$ cat src/rtl/hilo_muldiv_unit.sv
// Iterative HI/LO multiply/divide unit for the EX stage.
// Radix-2 shift-add multiply, restoring divide, sign fix-up in a final cycle.
module hilo_muldiv_unit (
    input  logic        clk,
    input  logic        reset,
    input  logic [2:0]  op_EX,
    input  logic [31:0] EX_MX1,
    input  logic [31:0] EX_MX2,
    input  logic        hilo_read_EX,
    output logic [31:0] hi_out,
    output logic [31:0] lo_out,
    output logic        busy,
    output logic        done,
    output logic        stall
);

    typedef enum logic [1:0] {
        S_IDLE,
        S_ITER,
        S_FIX
    } state_t;

    localparam logic [2:0] OP_NONE  = 3'd0;
    localparam logic [2:0] OP_MULT  = 3'd1;
    localparam logic [2:0] OP_MULTU = 3'd2;
    localparam logic [2:0] OP_DIV   = 3'd3;
    localparam logic [2:0] OP_DIVU  = 3'd4;
    localparam logic [2:0] OP_MTHI  = 3'd5;
    localparam logic [2:0] OP_MTLO  = 3'd6;
    localparam logic [2:0] OP_RSVD  = 3'd7;

    state_t      state_q, state_d;
    logic [5:0]  cnt_q;
    logic [63:0] acc_q;
    logic [31:0] opb_q;
    logic [32:0] rem_q;
    logic [31:0] hi_q, lo_q;
    logic        div_q, neg_q, nega_q, dz_q, done_q;

    logic        is_muldiv, is_div, op_signed, start;
    logic        a_neg, b_neg;
    logic [31:0] a_abs, b_abs;
    logic [32:0] mul_sum;
    logic [63:0] mul_next;
    logic [32:0] div_shift, div_trial, rem_next;
    logic        div_ge;
    logic [31:0] quot_next;
    logic [63:0] prod_fix;
    logic [31:0] quot_fix, rem_fix, hi_res, lo_res;

    assign is_muldiv = (op_EX == OP_MULT) | (op_EX == OP_MULTU)
                     | (op_EX == OP_DIV)  | (op_EX == OP_DIVU);
    assign is_div    = (op_EX == OP_DIV) | (op_EX == OP_DIVU);
    assign op_signed = (op_EX == OP_MULT) | (op_EX == OP_DIV);
    assign start     = (state_q == S_IDLE) & is_muldiv;

    assign a_neg = op_signed & EX_MX1[31];
    assign b_neg = op_signed & EX_MX2[31];
    assign a_abs = a_neg ? -EX_MX1 : EX_MX1;
    assign b_abs = b_neg ? -EX_MX2 : EX_MX2;

    // Multiply: acc = {partial product, remaining multiplier bits}
    assign mul_sum  = {1'b0, acc_q[63:32]} + (acc_q[0] ? {1'b0, opb_q} : 33'd0);
    assign mul_next = {mul_sum, acc_q[31:1]};

    // Divide: acc[31:0] shifts dividend out and quotient in
    assign div_shift = {rem_q[31:0], acc_q[31]};
    assign div_trial = div_shift - {1'b0, opb_q};
    assign div_ge    = ~div_trial[32];
    assign rem_next  = div_ge ? div_trial : div_shift;
    assign quot_next = {acc_q[30:0], div_ge};

    assign prod_fix = neg_q ? -acc_q : acc_q;
    assign quot_fix = dz_q ? 32'hFFFF_FFFF
                    : (neg_q ? -acc_q[31:0] : acc_q[31:0]);
    assign rem_fix  = nega_q ? -rem_q[31:0] : rem_q[31:0];
    assign hi_res   = div_q ? rem_fix  : prod_fix[63:32];
    assign lo_res   = div_q ? quot_fix : prod_fix[31:0];

    always_ff @(posedge clk or posedge reset) begin
        if (reset) begin
            state_q <= S_IDLE;
        end else begin
            state_q <= state_d;
        end
    end

    always_comb begin
        state_d = state_q;
        unique case (state_q)
            S_IDLE:  if (start) state_d = S_ITER;
            S_ITER:  if (cnt_q == 6'd31) state_d = S_FIX;
            S_FIX:   state_d = S_IDLE;
            default: state_d = S_IDLE;
        endcase
    end

    always_comb begin
        busy  = (state_q != S_IDLE);
        stall = busy & (((op_EX != OP_NONE) & (op_EX != OP_RSVD)) | hilo_read_EX);
    end

    always_ff @(posedge clk or posedge reset) begin
        if (reset) begin
            cnt_q  <= '0;
            acc_q  <= '0;
            opb_q  <= '0;
            rem_q  <= '0;
            hi_q   <= '0;
            lo_q   <= '0;
            div_q  <= 1'b0;
            neg_q  <= 1'b0;
            nega_q <= 1'b0;
            dz_q   <= 1'b0;
            done_q <= 1'b0;
        end else begin
            done_q <= (state_q == S_FIX);
            unique case (state_q)
                S_IDLE: begin
                    if (start) begin
                        acc_q  <= {32'd0, is_div ? a_abs : b_abs};
                        opb_q  <= is_div ? b_abs : a_abs;
                        rem_q  <= '0;
                        div_q  <= is_div;
                        neg_q  <= a_neg ^ b_neg;
                        nega_q <= a_neg;
                        dz_q   <= is_div & (EX_MX2 == 32'd0);
                        cnt_q  <= '0;
                    end else if (op_EX == OP_MTHI) begin
                        hi_q <= EX_MX1;
                    end else if (op_EX == OP_MTLO) begin
                        lo_q <= EX_MX1;
                    end
                end
                S_ITER: begin
                    cnt_q <= cnt_q + 6'd1;
                    if (div_q) begin
                        acc_q[31:0] <= quot_next;
                        rem_q       <= rem_next;
                    end else begin
                        acc_q <= mul_next;
                    end
                end
                S_FIX: begin
                    hi_q <= hi_res;
                    lo_q <= lo_res;
                end
                default: ;
            endcase
        end
    end

    assign hi_out = hi_q;
    assign lo_out = lo_q;
    assign done   = done_q;

endmodule

$ cat config.mk
export PLATFORM = ihp-sg13g2
export DESIGN_NAME = hilo_muldiv_unit
export DESIGN_NICKNAME = d
export VERILOG_FILES = /design/src/rtl/hilo_muldiv_unit.sv
export SDC_FILE = /design/constraint.sdc
export NUM_CORES = 1
export LEC_CHECK = 0
export ABC_AREA = 1
export BUFFER_PORTS_ARGS = -buffer_cell sg13g2_buf_2
export CORE_MARGIN = 30
export CORE_UTILIZATION = 25
export DETAILED_ROUTE_END_ITERATION = 10
export PLACE_DENSITY_LB_ADDON = 0.15
export SYNTH_ARGS = -nofsm -noshare
export SYNTH_HDL_FRONTEND = slang
export SYNTH_SLANG_ARGS = --single-unit
$ cat constraint.sdc
create_clock -name clk -period 12 [get_ports clk]
set_clock_uncertainty 0.05 [all_clocks]
set_input_delay 0.6 -clock clk [delete_from_list [all_inputs] [get_ports clk]]
set_output_delay 0.6 -clock clk [all_outputs]
set_load 0.01 [all_outputs]
# == Yosys cells after proc, flatten, opt, wreduce, memory -nomap -nowiden ==
# Index checks and enable logic that the tools add are counted.
# W data, S select, Z words.
# totals
register_bits,205
inputBits,70
output_inout_bits,67
# classes
add_sub_neg,8
n_eq_ne,18
mux,31
bitwise_logic,14
n_reduce_logical,13
# ops
op,n
$mux W32,20
$pmux W32 S2,3
$mux W64,2
$neg A32 Y32,4
$pmux W64 S2,1
$neg A64 Y64,1
$add A32 B32 Y33,1
$sub A33 B32 Y33,1
$logic_not A32 Y1,1
$ne A2 B2 Y1 const B,6
$pmux W6 S2,1
$eq A3 B3 Y1 const B,3
$reduce_and A3 Y1,3
$add A6 B1 Y6 const B,1
$and A1 B1 Y1,6
$eq A3 B2 Y1 const B,2
$eq A6 B5 Y1 const B,1
$mux W6,1
$or A1 B1 Y1,6
$reduce_and A2 Y1,3
$reduce_bool A2 Y1,3
$mux W2,2
$ne A2 B1 Y1 const B,2
$pmux W2 S2,1
other kinds (9),9

# == Logic depth before layout (Yosys ltp) ==
# Gate-level depths: netlist of run 1.
# logic_depth
ltp_word,7
ltp_mapped,46
ltp_nobuf,44

# == Least setup slack after synthesis of run 1 ==
# OpenSTA, ideal clock, no wires.
# synth_path
kind,input port to flip-flop
start,in EX_MX2[1]
end,reg acc_q[31]
setup_time_ps,129
arrival_time_ps,3378
t_required_ps,11821
setup_slack_ps,8444
stages,37
n_path_buf,0
cell_sequence,nor2_1 nand3_1 nor2_1 inv_1 nor2_1 inv_1 nor2_1 nand3b_1 nor2_1 inv_1 nor2_1 inv_1 nor2_1 nand2b_1 nor3_1 inv_1 nor2_1 inv_1 nor2_1 nand2b_1 nor2_1 inv_1 nor2_1 inv_1 nor2_1 nand3b_1 nor2_1 inv_1 nor3_1 nor2b_1 nand2b_1 or3_1 nor2_1 o21ai_1 a21oi_1 o21ai_1 a22oi_1
# synth_via
elab_chain_cells,5
# synth_rtl
item,line_no,source
"start, declared",8,"input logic [31:0] EX_MX2,"
$neg A32 Y32,60,assign b_abs = b_neg ? -EX_MX2 : EX_MX2;
$mux W32,60,
$mux W32,121,"acc_q <= {32'd0, is_div ? a_abs : b_abs};"
$mux W64,120,if (start) begin
$pmux W64 S2,118,unique case (state_q)
"end signal, assigned",121,
"end signal, assigned",138,acc_q[31:0] <= quot_next;
"end signal, assigned",141,acc_q <= mul_next;
"end, declared",34,logic [63:0] acc_q;
# No other way between the ends. The select of a mux whose other input is x is not followed.
# A chain may end at the register's enable or synchronous reset.

# == Worst setup path in the final report of run 1 ==
# layout_path
start,reg acc_q[1]
end,reg hi_q[31] (netlist: hi_out[31])
# layout_via
elab_chain_cells,4
# layout_rtl
item,line_no,source
$neg A64 Y64,73,assign prod_fix = neg_q ? -acc_q : acc_q;
$mux W64,73,
$mux W32,77,assign hi_res = div_q ? rem_fix : prod_fix[63:32];
$pmux W32 S2,118,
"end signal, assigned",145,hi_q <= hi_res;
"end, declared",37,"logic [31:0] hi_q, lo_q;"
# No other way between the ends.

==> impl_metrics.csv, run 1 <==
group,metric,value,unit
clock_tree,cts_sinks,205,
synth,synth_comb_area_leader,"simple AND/OR/NAND/NOR gates",
synth,synth_ff_type,"dfrbpq_1",
synth,synth-compound-area-share,20.8,%
synth,synthTopCellsByArea,"dfrbpq_1 (35%), nand2_1 (8.2%), o21ai_1 (7.9%)",
synth,synthCells,2341,
setup_path,r2r_end,"hi_out[31]",
grt,antenna_found_initial,0,
clock_tree,cts_made_buffers,31,
sta,worstMarginPinSlew,0.538,ns
grt,grt_max_degree,9,
pwr,power_switching,1.57,mW
setup_path,worstPathArrival,4.78,ns
setup_path,path_buf_inv,5,
sta,finalSetupViolCount,0,
clock_tree,cts-root-buf,"buf_16",
synth,synth_nets,2411,
grt,grt_pass1_wl,133,mm
pwr,internal_power,2.43,mW
sta,timing.final.crit_share,39.0,%
floorplan,fp.dieH,398,µm
sta,fin_tns_setup,0,ns
drt,first_pass_iters,5,
synth,synth_top_area_cell,"dfrbpq_1",
pwr,power.total,4.00,mW
synth,ys_types,32,
pwr,leakage,5240,nW
pwr,pwr_density_cell,128,nW/µm²
sta,finalHoldViolations,0,
setup_path,rrSetupSlack,7.31,ns
clock_tree,cts_tree,"built",
floorplan,start_util,25.2,%
drt,first_iter_violations,1059,
drt,wl,93.1,mm
floorplan,ios,137,
setup_path,path_class,"reg -> reg",
synth,ys_seq_area_share,35.2,%
clock_tree,postCtsResizedCells,0,
cells_and_area,area_growth,9.26,%
setup_path,cp_slowest_stage_delay,0.43,ns
flow_run,cap_violations,0,
synth,yosys.area_share.simple,28.8,%
clock_tree,cts_max_level,2,
hold_path,hold-path-endpoint,"state_q[1]",
floorplan,die_w,398,µm
clock_tree,clkTransAtPathRegs,0.03,ns
hold_path,hp-class,"reg -> reg",
synth,synthMuxAreaShare,0,%
cells_and_area,nets,2575,
sta,fmax,213,MHz
setup_path,slowest_stage,"nor3_1",
drt,vias,16715,
drt,drc,0,
clock_tree,clkLatencyLatePin,0.26,ns
floorplan,coreArea,114000,µm²
setup_path,cp_max_fo,7,
grt,grt_usage,7.43,%
drt,avgRoutedWirePerCell,37.2,µm
synth,synth_area,28600,µm²
grt,grt_pass1_vias,16422,
drt,ant_nets,0,
sta,timing.slew.headroom,78.6,%
clock_tree,clockBufferDepth,3,
setup_path,critical_path_required,12.09,ns
cells_and_area,n_antenna_cell,0,
synth,synth-seq-cells,205,
setup_path,cpMostUsedCell,"nor2_2",
hold_path,min_from,"cnt_q[5]",
pwr,p_seq_share,40.5,%
setup_path,r2r-start,"acc_q[1]",
floorplan,tap_cells,0,
setup_path,reg2regPathDepth,43,
floorplan,num_rows,89,
setup_path,cp-start-kind,"flip-flop",
synth,synth.top_cell.area_share,35.2,%
cells_and_area,layout-drive-gt1-share,8.82,%
drt,viasPerCell,6.67,
grt,grt-ovfl-total,0,
floorplan,fp.dieArea,158000,µm²
setup_path,critPathTopFamily,"simple AND/OR/NAND/NOR gates",
place,gp_congestion,0.528,
clock_tree,post-cts-setup-buffers,0,
place,numPortBuffers,136,
sta,grt_setup_unrepaired,"no",
synth,syn_area_per_cell,12.2,µm²
hold_path,whs_path_depth,1,
clock_tree,hold_buffers,0,
place,dp_hpwl,78.0,mm
sta,drv_fanout,0,
setup_path,crit_path_end_kind,"flip-flop",
synth,synthXorXnorAreaFrac,5.13,%
run_status,status,"finished, final reports clean",
pwr,ir_drop,0.00335,V
pwr,clkPwrFrac,16.0,%
synth,synth-warning-count,1,
pwr,p_comb_share,43.5,%
pwr,power_switching_share,39.1,%
sta,fin_crit,4.69,ns
sta,slew_viol_final,0,
-- state kept, by name (all words and copies together) (netlist names) --
signal and count:
acc_q 64, cnt_q 6, div_q 1, done 1, dz_q 1, hi_out 32, lo_out 32, neg_q 1
nega_q 1, opb_q 32, rem_q 32, state_q 2
-- routing by layer --
metal	share of wire (%)	global-route usage, %	up-vias	wire (µm)
Metal2	50	17.5	7943	46500
Metal4	3.4	0.189	0	3160
Metal3	47	12.5	451	43500
Metal1	-	-	8321	-
Metal5	0	0	-	0
-- worst register-to-register path: cells and delay by family (launching register included) --
family	cells	stage delay (ns)
AOI/OAI and AO/OA	1	0.09
buffers and inverters	5	0.23
DFF	1	0.22
and+or+nand+nor	37	3.97
-- metrics by stage --
stage                     util, %  instances  cell area (µm²)  worst slack (ns)  hold slack, ns
final                        27.5       2506            31200              7.31           0.230
after global routing         27.5       2506            31200              6.76           0.257
after CTS                    27.5       2506            31200              7.37           0.230
after detailed placement     26.2       2472            29700              7.39           0.222
after global placement       26.2       2472            29700              7.47           0.219
after floorplan                 -       2341            28600              7.67           0.206
-- cell families (layout without fill, tap and decap cells) --
kind of cell,Yosys count,in the layout
AOI/OAI and AO/OA,607,607
xor gates and xnor gates,101,101
buffers and inverters,451,616
DFF,205,205
and+or+nand+nor,977,977
-- Yosys cell counts, types with 2 or more instances --
cell type and n:
nand2_1 321, inv_1 250, o21ai_1 249, dfrbpq_1 205
nor2_1 197, a21oi_1 193, buf_1 183, nand3_1 181
a22oi_1 128, xnor2_1 70, nor3_1 68, nand2b_1 57
nand3b_1 49, nor2b_1 45, a221oi_1 35, xor2_1 31
nor2_2 24, nand2_2 15, buf_2 10, and2_1 6
nor4_1 6, inv_2 4, and3_1 2, inv_4 2
nor2b_2 2, nor3_2 2
-- power by group through the flow --
stage | Combinational, mW | Clock (mW) | Sequential, mW
4_1_cts | 1.74 | 0.642 | 1.63
3_3_place_gp | 1.73 | 0 | 1.64
5_1_grt | 1.96 | 0.668 | 1.66
6_report | 1.74 | 0.639 | 1.62
2_1_floorplan | 1.28 | 0 | 1.51
3_5_place_dp | 1.73 | 0 | 1.64
-- how the worst max path moves through the flow --
stage                        start    endpoint  slack (ns)  cells after the start
after floorplan              reset    acc_q[0]        7.67                      1
after global routing      acc_q[1]  hi_out[29]        6.76                     43
after global placement    acc_q[1]  hi_out[25]        7.47                     43
after detailed placement  acc_q[1]  hi_out[29]        7.39                     43
after CTS                 acc_q[1]  hi_out[31]        7.37                     43
final                     acc_q[1]  hi_out[31]        7.31                     43
-- cells in the final DEF, fill, tap and decap left out, types with 6 or more instances in the layout --
cell type / n
dfrbpq_1: 205
a22oi_1: 128
nor4_1: 6
a221oi_1: 35
nor3_1: 68
a21oi_1: 193
nor2b_1: 45
buf_1: 190
buf_16: 33
nand2_2: 15
buf_2: 136
nand2_1: 321
xor2_1: 31
o21ai_1: 249
nand2b_1: 57
nor2_1: 197
nor2_2: 24
nand3b_1: 49
xnor2_1: 70
and2_1: 6
inv_1: 250
nand3_1: 181
-- cell type report --
cell class                 count  area [µm²]
fill                        7988       82300
multi-input combinational   1685       15600
sequential                   205       10000
timing repair buffer         326        2610
clock buffer                  34        1520
inverter                     256        1410
(Power assumes the default switching activity.)
==> run 2, diff against run 1 <==
- ABC_AREA: 1 -> 0
- clock period: 12 -> 4.3 ns (I/O delays scaled with it)
==> run 2 against run 1 <==
Effect of this change:
- sequential power rose to 2.7 times the previous value
- combinational power rose to 2.9 times the previous value
- maximum frequency rose by 18%
- critical endpoint unchanged
- highest routed layer is now Metal5
- final area rose by 7.5%
==> impl_metrics.csv, run 2 <==
group,metric,value,unit
clock_tree,clkTransAtPathRegs,0.03,ns
sta,timing.final.crit_share,92.1,%
grt,antenna_found_initial,0,
floorplan,fp.dieArea,173000,µm²
synth,synth.top_cell.area_share,31.7,%
grt,grt_pass1_vias,16936,
sta,fin_crit,3.96,ns
place,placed_cell_area,32000,µm²
drt,avgRoutedWirePerCell,36.9,µm
clock_tree,clockBufferDepth,3,
clock_tree,postCtsResizedCells,0,
setup_path,cp_max_fo,6,
cells_and_area,mostFrequentLayoutCell,"o21ai_1",
drt,first_iter_violations,864,
floorplan,ios,137,
setup_path,cpMostUsedCell,"or4_1",
drt,viasPerCell,6.61,
sta,fin_tns_setup,0,ns
setup_path,crit_path_end_kind,"flip-flop",
grt,grt_pass1_wl,134,mm
setup_path,critical_path_required,4.38,ns
synth,synth_nets,2522,
synth,synth-seq-cells,205,
place,numPortBuffers,136,
synth,synth_ff_type,"dfrbpq_1",
cells_and_area,regMostFlops,"acc_q",
floorplan,die_w,416,µm
drt,ant_nets,0,
synth,synth-warning-count,1,
flow_run,cap_violations,0,
sta,worstMarginPinSlew,0.710,ns
clock_tree,cts_tree,"built",
synth,synthTopCellsByCount,"o21ai_1 (316), buf_1 (311), nand2_1 (281)",
setup_path,cp_slowest_stage_delay,0.30,ns
sta,fmax,252,MHz
sta,slew_viol_final,0,
synth,synthCells,2452,
grt,grt_max_degree,9,
hold_path,hp-class,"in -> reg",
cells_and_area,area_growth,5.91,%
sta,finalSetupViolCount,0,
sta,timing.slew.headroom,71.7,%
cells_and_area,n_antenna_cell,0,
floorplan,coreArea,126000,µm²
synth,synthTopCellsByArea,"dfrbpq_1 (32%), o21ai_1 (9.0%), buf_1 (7.1%)",
floorplan,fp.dieH,416,µm
sta,drv_fanout,0,
cells_and_area,finalInstanceArea,33600,µm²
cells_and_area,nets,2585,
pwr,pwr_density_cell,330,nW/µm²
setup_path,crit_chain,"or4_1 > or4_1 > nor4_2 > nand2_2 > or4_1 > nor4_2 > nand2b_1 > or4_1 > or4_1 > or4_1 > or2_1 > or2_1 > nor4_2 > nand3_1 > buf_4 > or4_1 > o21ai_1 > xnor2_1 > a221oi_1",
pwr,ir_drop,0.00513,V
synth,synth_area,31700,µm²
clock_tree,cts_sinks,205,
place,gp_congestion,0.499,
floorplan,num_rows,94,
pwr,power.total,11.1,mW
setup_path,cp-start-kind,"flip-flop",
run_status,status,"finished, final reports clean",
synth,synth_top_area_cell,"dfrbpq_1",
clock_tree,clkLatencyLatePin,0.27,ns
synth,ys_seq_area_share,31.7,%
grt,grt_usage,6.87,%
floorplan,start_util,25.1,%
clock_tree,cts_max_level,2,
synth,synthMostInstantiatedCell,"o21ai_1",
drt,drc,0,
sta,grt_setup_unrepaired,"no",
floorplan,tap_cells,0,
cells_and_area,final_core_util,26.6,%
cells_and_area,final_cell_mix,"o21ai_1 (316), nand2_1 (281), buf_1 (237)",
setup_path,path_buf_inv,1,
setup_path,path_class,"reg -> reg",
drt,first_pass_iters,7,
setup_path,critPathTopFamily,"simple AND/OR/NAND/NOR gates",
cells_and_area,layout-drive-gt1-share,7.19,%
pwr,leakage,5920,nW
clock_tree,cts-root-buf,"buf_16",
synth,ys_types,31,
drt,wl,92.9,mm
setup_path,slowest_stage,"or4_1",
setup_path,worstPathArrival,4.04,ns
clock_tree,cts_made_buffers,31,
drt,vias,16634,
clock_tree,hold_buffers,0,
grt,grt-ovfl-total,0,
cells_and_area,largest_reg_flops,64,
sta,finalHoldViolations,0,
place,dp_hpwl,76.1,mm
synth,syn_area_per_cell,12.9,µm²
==> run 2: cell types whose count changed in the layout (fill, tap and decap cells not counted), moves of 47 or more <==
| cell | delta |
|---|---|
| inv_1 | -169 |
| nand3_1 | -133 |
| xor2_1 | +82 |
| xnor2_1 | +81 |
| o21ai_1 | +67 |
| mux2_1 | +65 |
| a22oi_1 | -53 |
| nor2b_1 | +51 |
| buf_1 | +47 |
==> run 2: logic make-up (layout without fill, tap and decap cells) <==
logic type | count (synthesis) | after routing | share of synthesized area, %
AOI/OAI and AO/OA | 620 | 620 | 19.4
xor gates and xnor gates | 264 | 264 | 12.1
buffers and inverters | 429 | 493 | 9.81
DFF | 205 | 205 | 31.7
muxes | 65 | 65 | 3.72
and+or+nand+nor | 869 | 869 | 23.3
==> run 2: final cells by class <==
class	count	area (µm²)
inverters	81	441
multi-input cells	1818	18500
fillers	8830	92800
repair buffers	378	3020
flip-flops and latches	205	10000
clock buffers	34	1520
==> run 2: stage by stage <==
stage / setup WS [ns] / hold slack, ns / std cells
after floorplan: 0.353 / 0.209 / 2452
after global placement: 0.291 / 0.224 / 2480
after detailed placement: 0.247 / 0.225 / 2480
after CTS: 0.230 / 0.0965 / 2514
after global routing: 0.0285 / 0.106 / 2516
final: 0.338 / 0.152 / 2516
==> run 2: power by group <==
part / switching, mW / total [mW] / internal, mW
registers: 0.681 / 4.30 / 3.62
logic: 2.89 / 4.99 / 2.09
clock network: 0.653 / 1.79 / 1.13
total: 4.23 / 11.1 / 6.85
==> run 2: worst paths after layout <==
check                           start         end  slack (ns)  cells after the start
setup / recovery             acc_q[3]  hi_out[31]        0.34                     19
hold / removal             EX_MX1[10]  hi_out[10]        0.15                      3
setup reg to reg             acc_q[3]  hi_out[31]        0.34                     19
hold reg to reg             opb_q[31]   opb_q[31]        0.23                      2
max in group asynchronous       reset   hi_out[9]        2.71                      7
min in group asynchronous       reset  lo_out[27]        0.40                      2
==> run 2: timing repair <==
action / CTS / global route
hold endpoints to repair: 0 / 0
setup endpoints to repair: 0 / 1
setup buffers: 0 / 2
==> run 2: metal layers <==
layer,up-vias,wire [µm],GRT usage (%)
Metal1,8430,-,-
Metal2,7859,46200,15.7
Metal3,339,44600,12.0
Metal4,6,2090,0.0607
Metal5,-,27,0
==> run 2: worst reg2reg max path, stage by stage (launching register included) <==
cell	delay, ns
dfrbpq_1	0.22
or4_1	0.27
or4_1	0.30
nor4_2	0.21
nand2_2	0.13
or4_1	0.27
nor4_2	0.14
nand2b_1	0.16
or4_1	0.27
or4_1	0.25
or4_1	0.21
or2_1	0.18
or2_1	0.20
nor4_2	0.20
nand3_1	0.13
buf_4	0.11
or4_1	0.19
o21ai_1	0.12
xnor2_1	0.09
a221oi_1	0.12
==> run 3, diff against run 2 <==
- CORE_ASPECT_RATIO: default -> 0.75
- SKIP_CTS_REPAIR_TIMING: default -> 1
==> run 3 against run 2 <==
Effect of this change:
- maximum frequency fell by 2.1%
- critical path depth did not move
- routed wire length fell by 0.19%
- via count fell by 0.22%
- sequential cell count did not move
- clock power barely moved
- register-to-register slack got worse by 0.09 ns
- largest power group unchanged
==> impl_metrics.csv, run 3 (same netlist as run 2, synthesis figures left out) <==
group,metric,value,unit
run_status,status,"finished, final reports clean",
sta,worstMarginPinSlew,0.852,ns
sta,finalHoldViolations,0,
floorplan,tap_cells,0,
floorplan,fp.dieH,368,µm
place,gp_congestion,0.506,
setup_path,cp-start-kind,"flip-flop",
cells_and_area,final_core_util,26.7,%
pwr,pwr_density_cell,330,nW/µm²
cells_and_area,largest_reg_flops,64,
grt,grt_max_degree,9,
sta,slew_viol_final,0,
clock_tree,cts_sinks,205,
sta,drv_fanout,0,
hold_path,hp-class,"in -> reg",
drt,drt-metal2-wl,43.5,mm
cells_and_area,stdcell_count,2525,
clock_tree,clkTransAtPathRegs,0.03,ns
setup_path,worstPathArrival,4.12,ns
drt,first_iter_violations,803,
drt,wl,92.8,mm
drt,avgRoutedWirePerCell,36.7,µm
floorplan,start_util,25.2,%
cells_and_area,regMostFlops,"acc_q",
floorplan,coreArea,126000,µm²
sta,finalSetupViolCount,0,
pwr,ir_drop,0.00479,V
drt,dr_wl_metal3,47.5,mm
place,dpl_worst_slack,0.279,ns
drt,viasPerCell,6.57,
drt,wl_metal4,1.74,mm
sta,timing.slew.headroom,66.0,%
clock_tree,clockBufferDepth,3,
drt,ant_nets,0,
floorplan,ios,137,
grt,grt_pass1_wl,134,mm
clock_tree,cts_max_level,2,
grt,grt-ovfl-total,0,
setup_path,path_class,"reg -> reg",
drt,top_layer,"Metal5",
floorplan,die_w,471,µm
clock_tree,cts-root-buf,"buf_16",
sta,worst_slack,0.251,ns
floorplan,fp.dieArea,174000,µm²
place,place_inst,2489,
sta,fin_crit,4.05,ns
place,placed_cell_area,32100,µm²
sta,grt_setup_unrepaired,"no",
cells_and_area,fillerInstances,8799,
drt,first_pass_iters,4,
hold_path,whs_path_depth,3,
clock_tree,cts_made_buffers,31,
drt,drc,0,
cells_and_area,nets,2592,
grt,antenna_found_initial,2,
grt,grt_usage,6.69,%
setup_path,critical_path_required,4.37,ns
setup_path,reg2regPathDepth,19,
pwr,power.total,11.1,mW
drt,vias,16597,
cells_and_area,finalInstanceArea,33600,µm²
sta,timing.final.crit_share,94.2,%
clock_tree,clkLatencyLatePin,0.26,ns
cells_and_area,final_cell_mix,"o21ai_1 (316), nand2_1 (281), buf_1 (245)",
grt,grt_pass1_vias,17408,
sta,whs,0.165,ns
floorplan,num_rows,81,
setup_path,cp_max_fo,6,
place,numPortBuffers,136,
cells_and_area,layout-drive-gt1-share,7.17,%
sta,fmax,247,MHz
cells_and_area,mostFrequentLayoutCell,"o21ai_1",
sta,fin_tns_setup,0,ns
setup_path,crit_path_end_kind,"flip-flop",
clock_tree,cts_tree,"built",
pwr,leakage,5880,nW
place,dp_hpwl,76.3,mm
flow_run,cap_violations,0,
cells_and_area,area_growth,6.11,%
[run 3: changes by cell type in the layout (fill, tap and decap cells not counted)]
cell	before	now
a21oi_2	0	1
buf_2	139	138
antennanp	0	2
buf_1	237	245
a21oi_1	155	154
[run 3: worst max-delay path: stages, from the launching register on]
cell      delay, ns
dfrbpq_1       0.22
or4_1          0.27
or4_1          0.32
nor4_2         0.23
nand2_2        0.13
or4_1          0.28
nor4_2         0.13
nand2b_1       0.16
or4_1          0.29
or4_1          0.23
or4_1          0.20
or2_1          0.18
or2_1          0.22
nor4_2         0.25
nand3_1        0.16
buf_1          0.12
or2_1          0.12
o21ai_1        0.12
xnor2_1        0.11
a221oi_1       0.13
[run 3: report_power, final]
group          switching, mW  internal, mW  total (mW)
Combinational           2.91          2.10        5.00
Clock                  0.664          1.13        1.80
Sequential             0.669          3.62        4.29
[run 3: layout make-up]
cell class | count | area (µm²) | share of cell area, %
clock buffers | 34 | 1520 | 4.52
flip-flops and latches | 205 | 10000 | 29.9
repair buffers | 385 | 3070 | 9.12
inverters | 81 | 441 | 1.31
multi-input cells | 1818 | 18500 | 55.1
diodes | 2 | 10.9 | 0.0324
[run 3: worst paths after layout]
kind	slack, ns	from	to
setup / recovery	0.25	acc_q[3]	hi_out[29]
hold / removal	0.17	EX_MX1[10]	hi_out[10]
setup reg to reg	0.25	acc_q[3]	hi_out[29]
hold reg to reg	0.23	rem_q[15]	rem_q[15]
max in group asynchronous	2.81	reset	rem_q[3]
min in group asynchronous	0.46	reset	dz_q
[run 3: metal layers]
| layer | vias to the layer above | global-route usage, % |
|---|---|---|
| Metal5 | - | 0 |
| Metal4 | 2 | 0.240 |
| Metal3 | 249 | 12.7 |
| Metal2 | 7909 | 14.0 |
| Metal1 | 8437 | - |
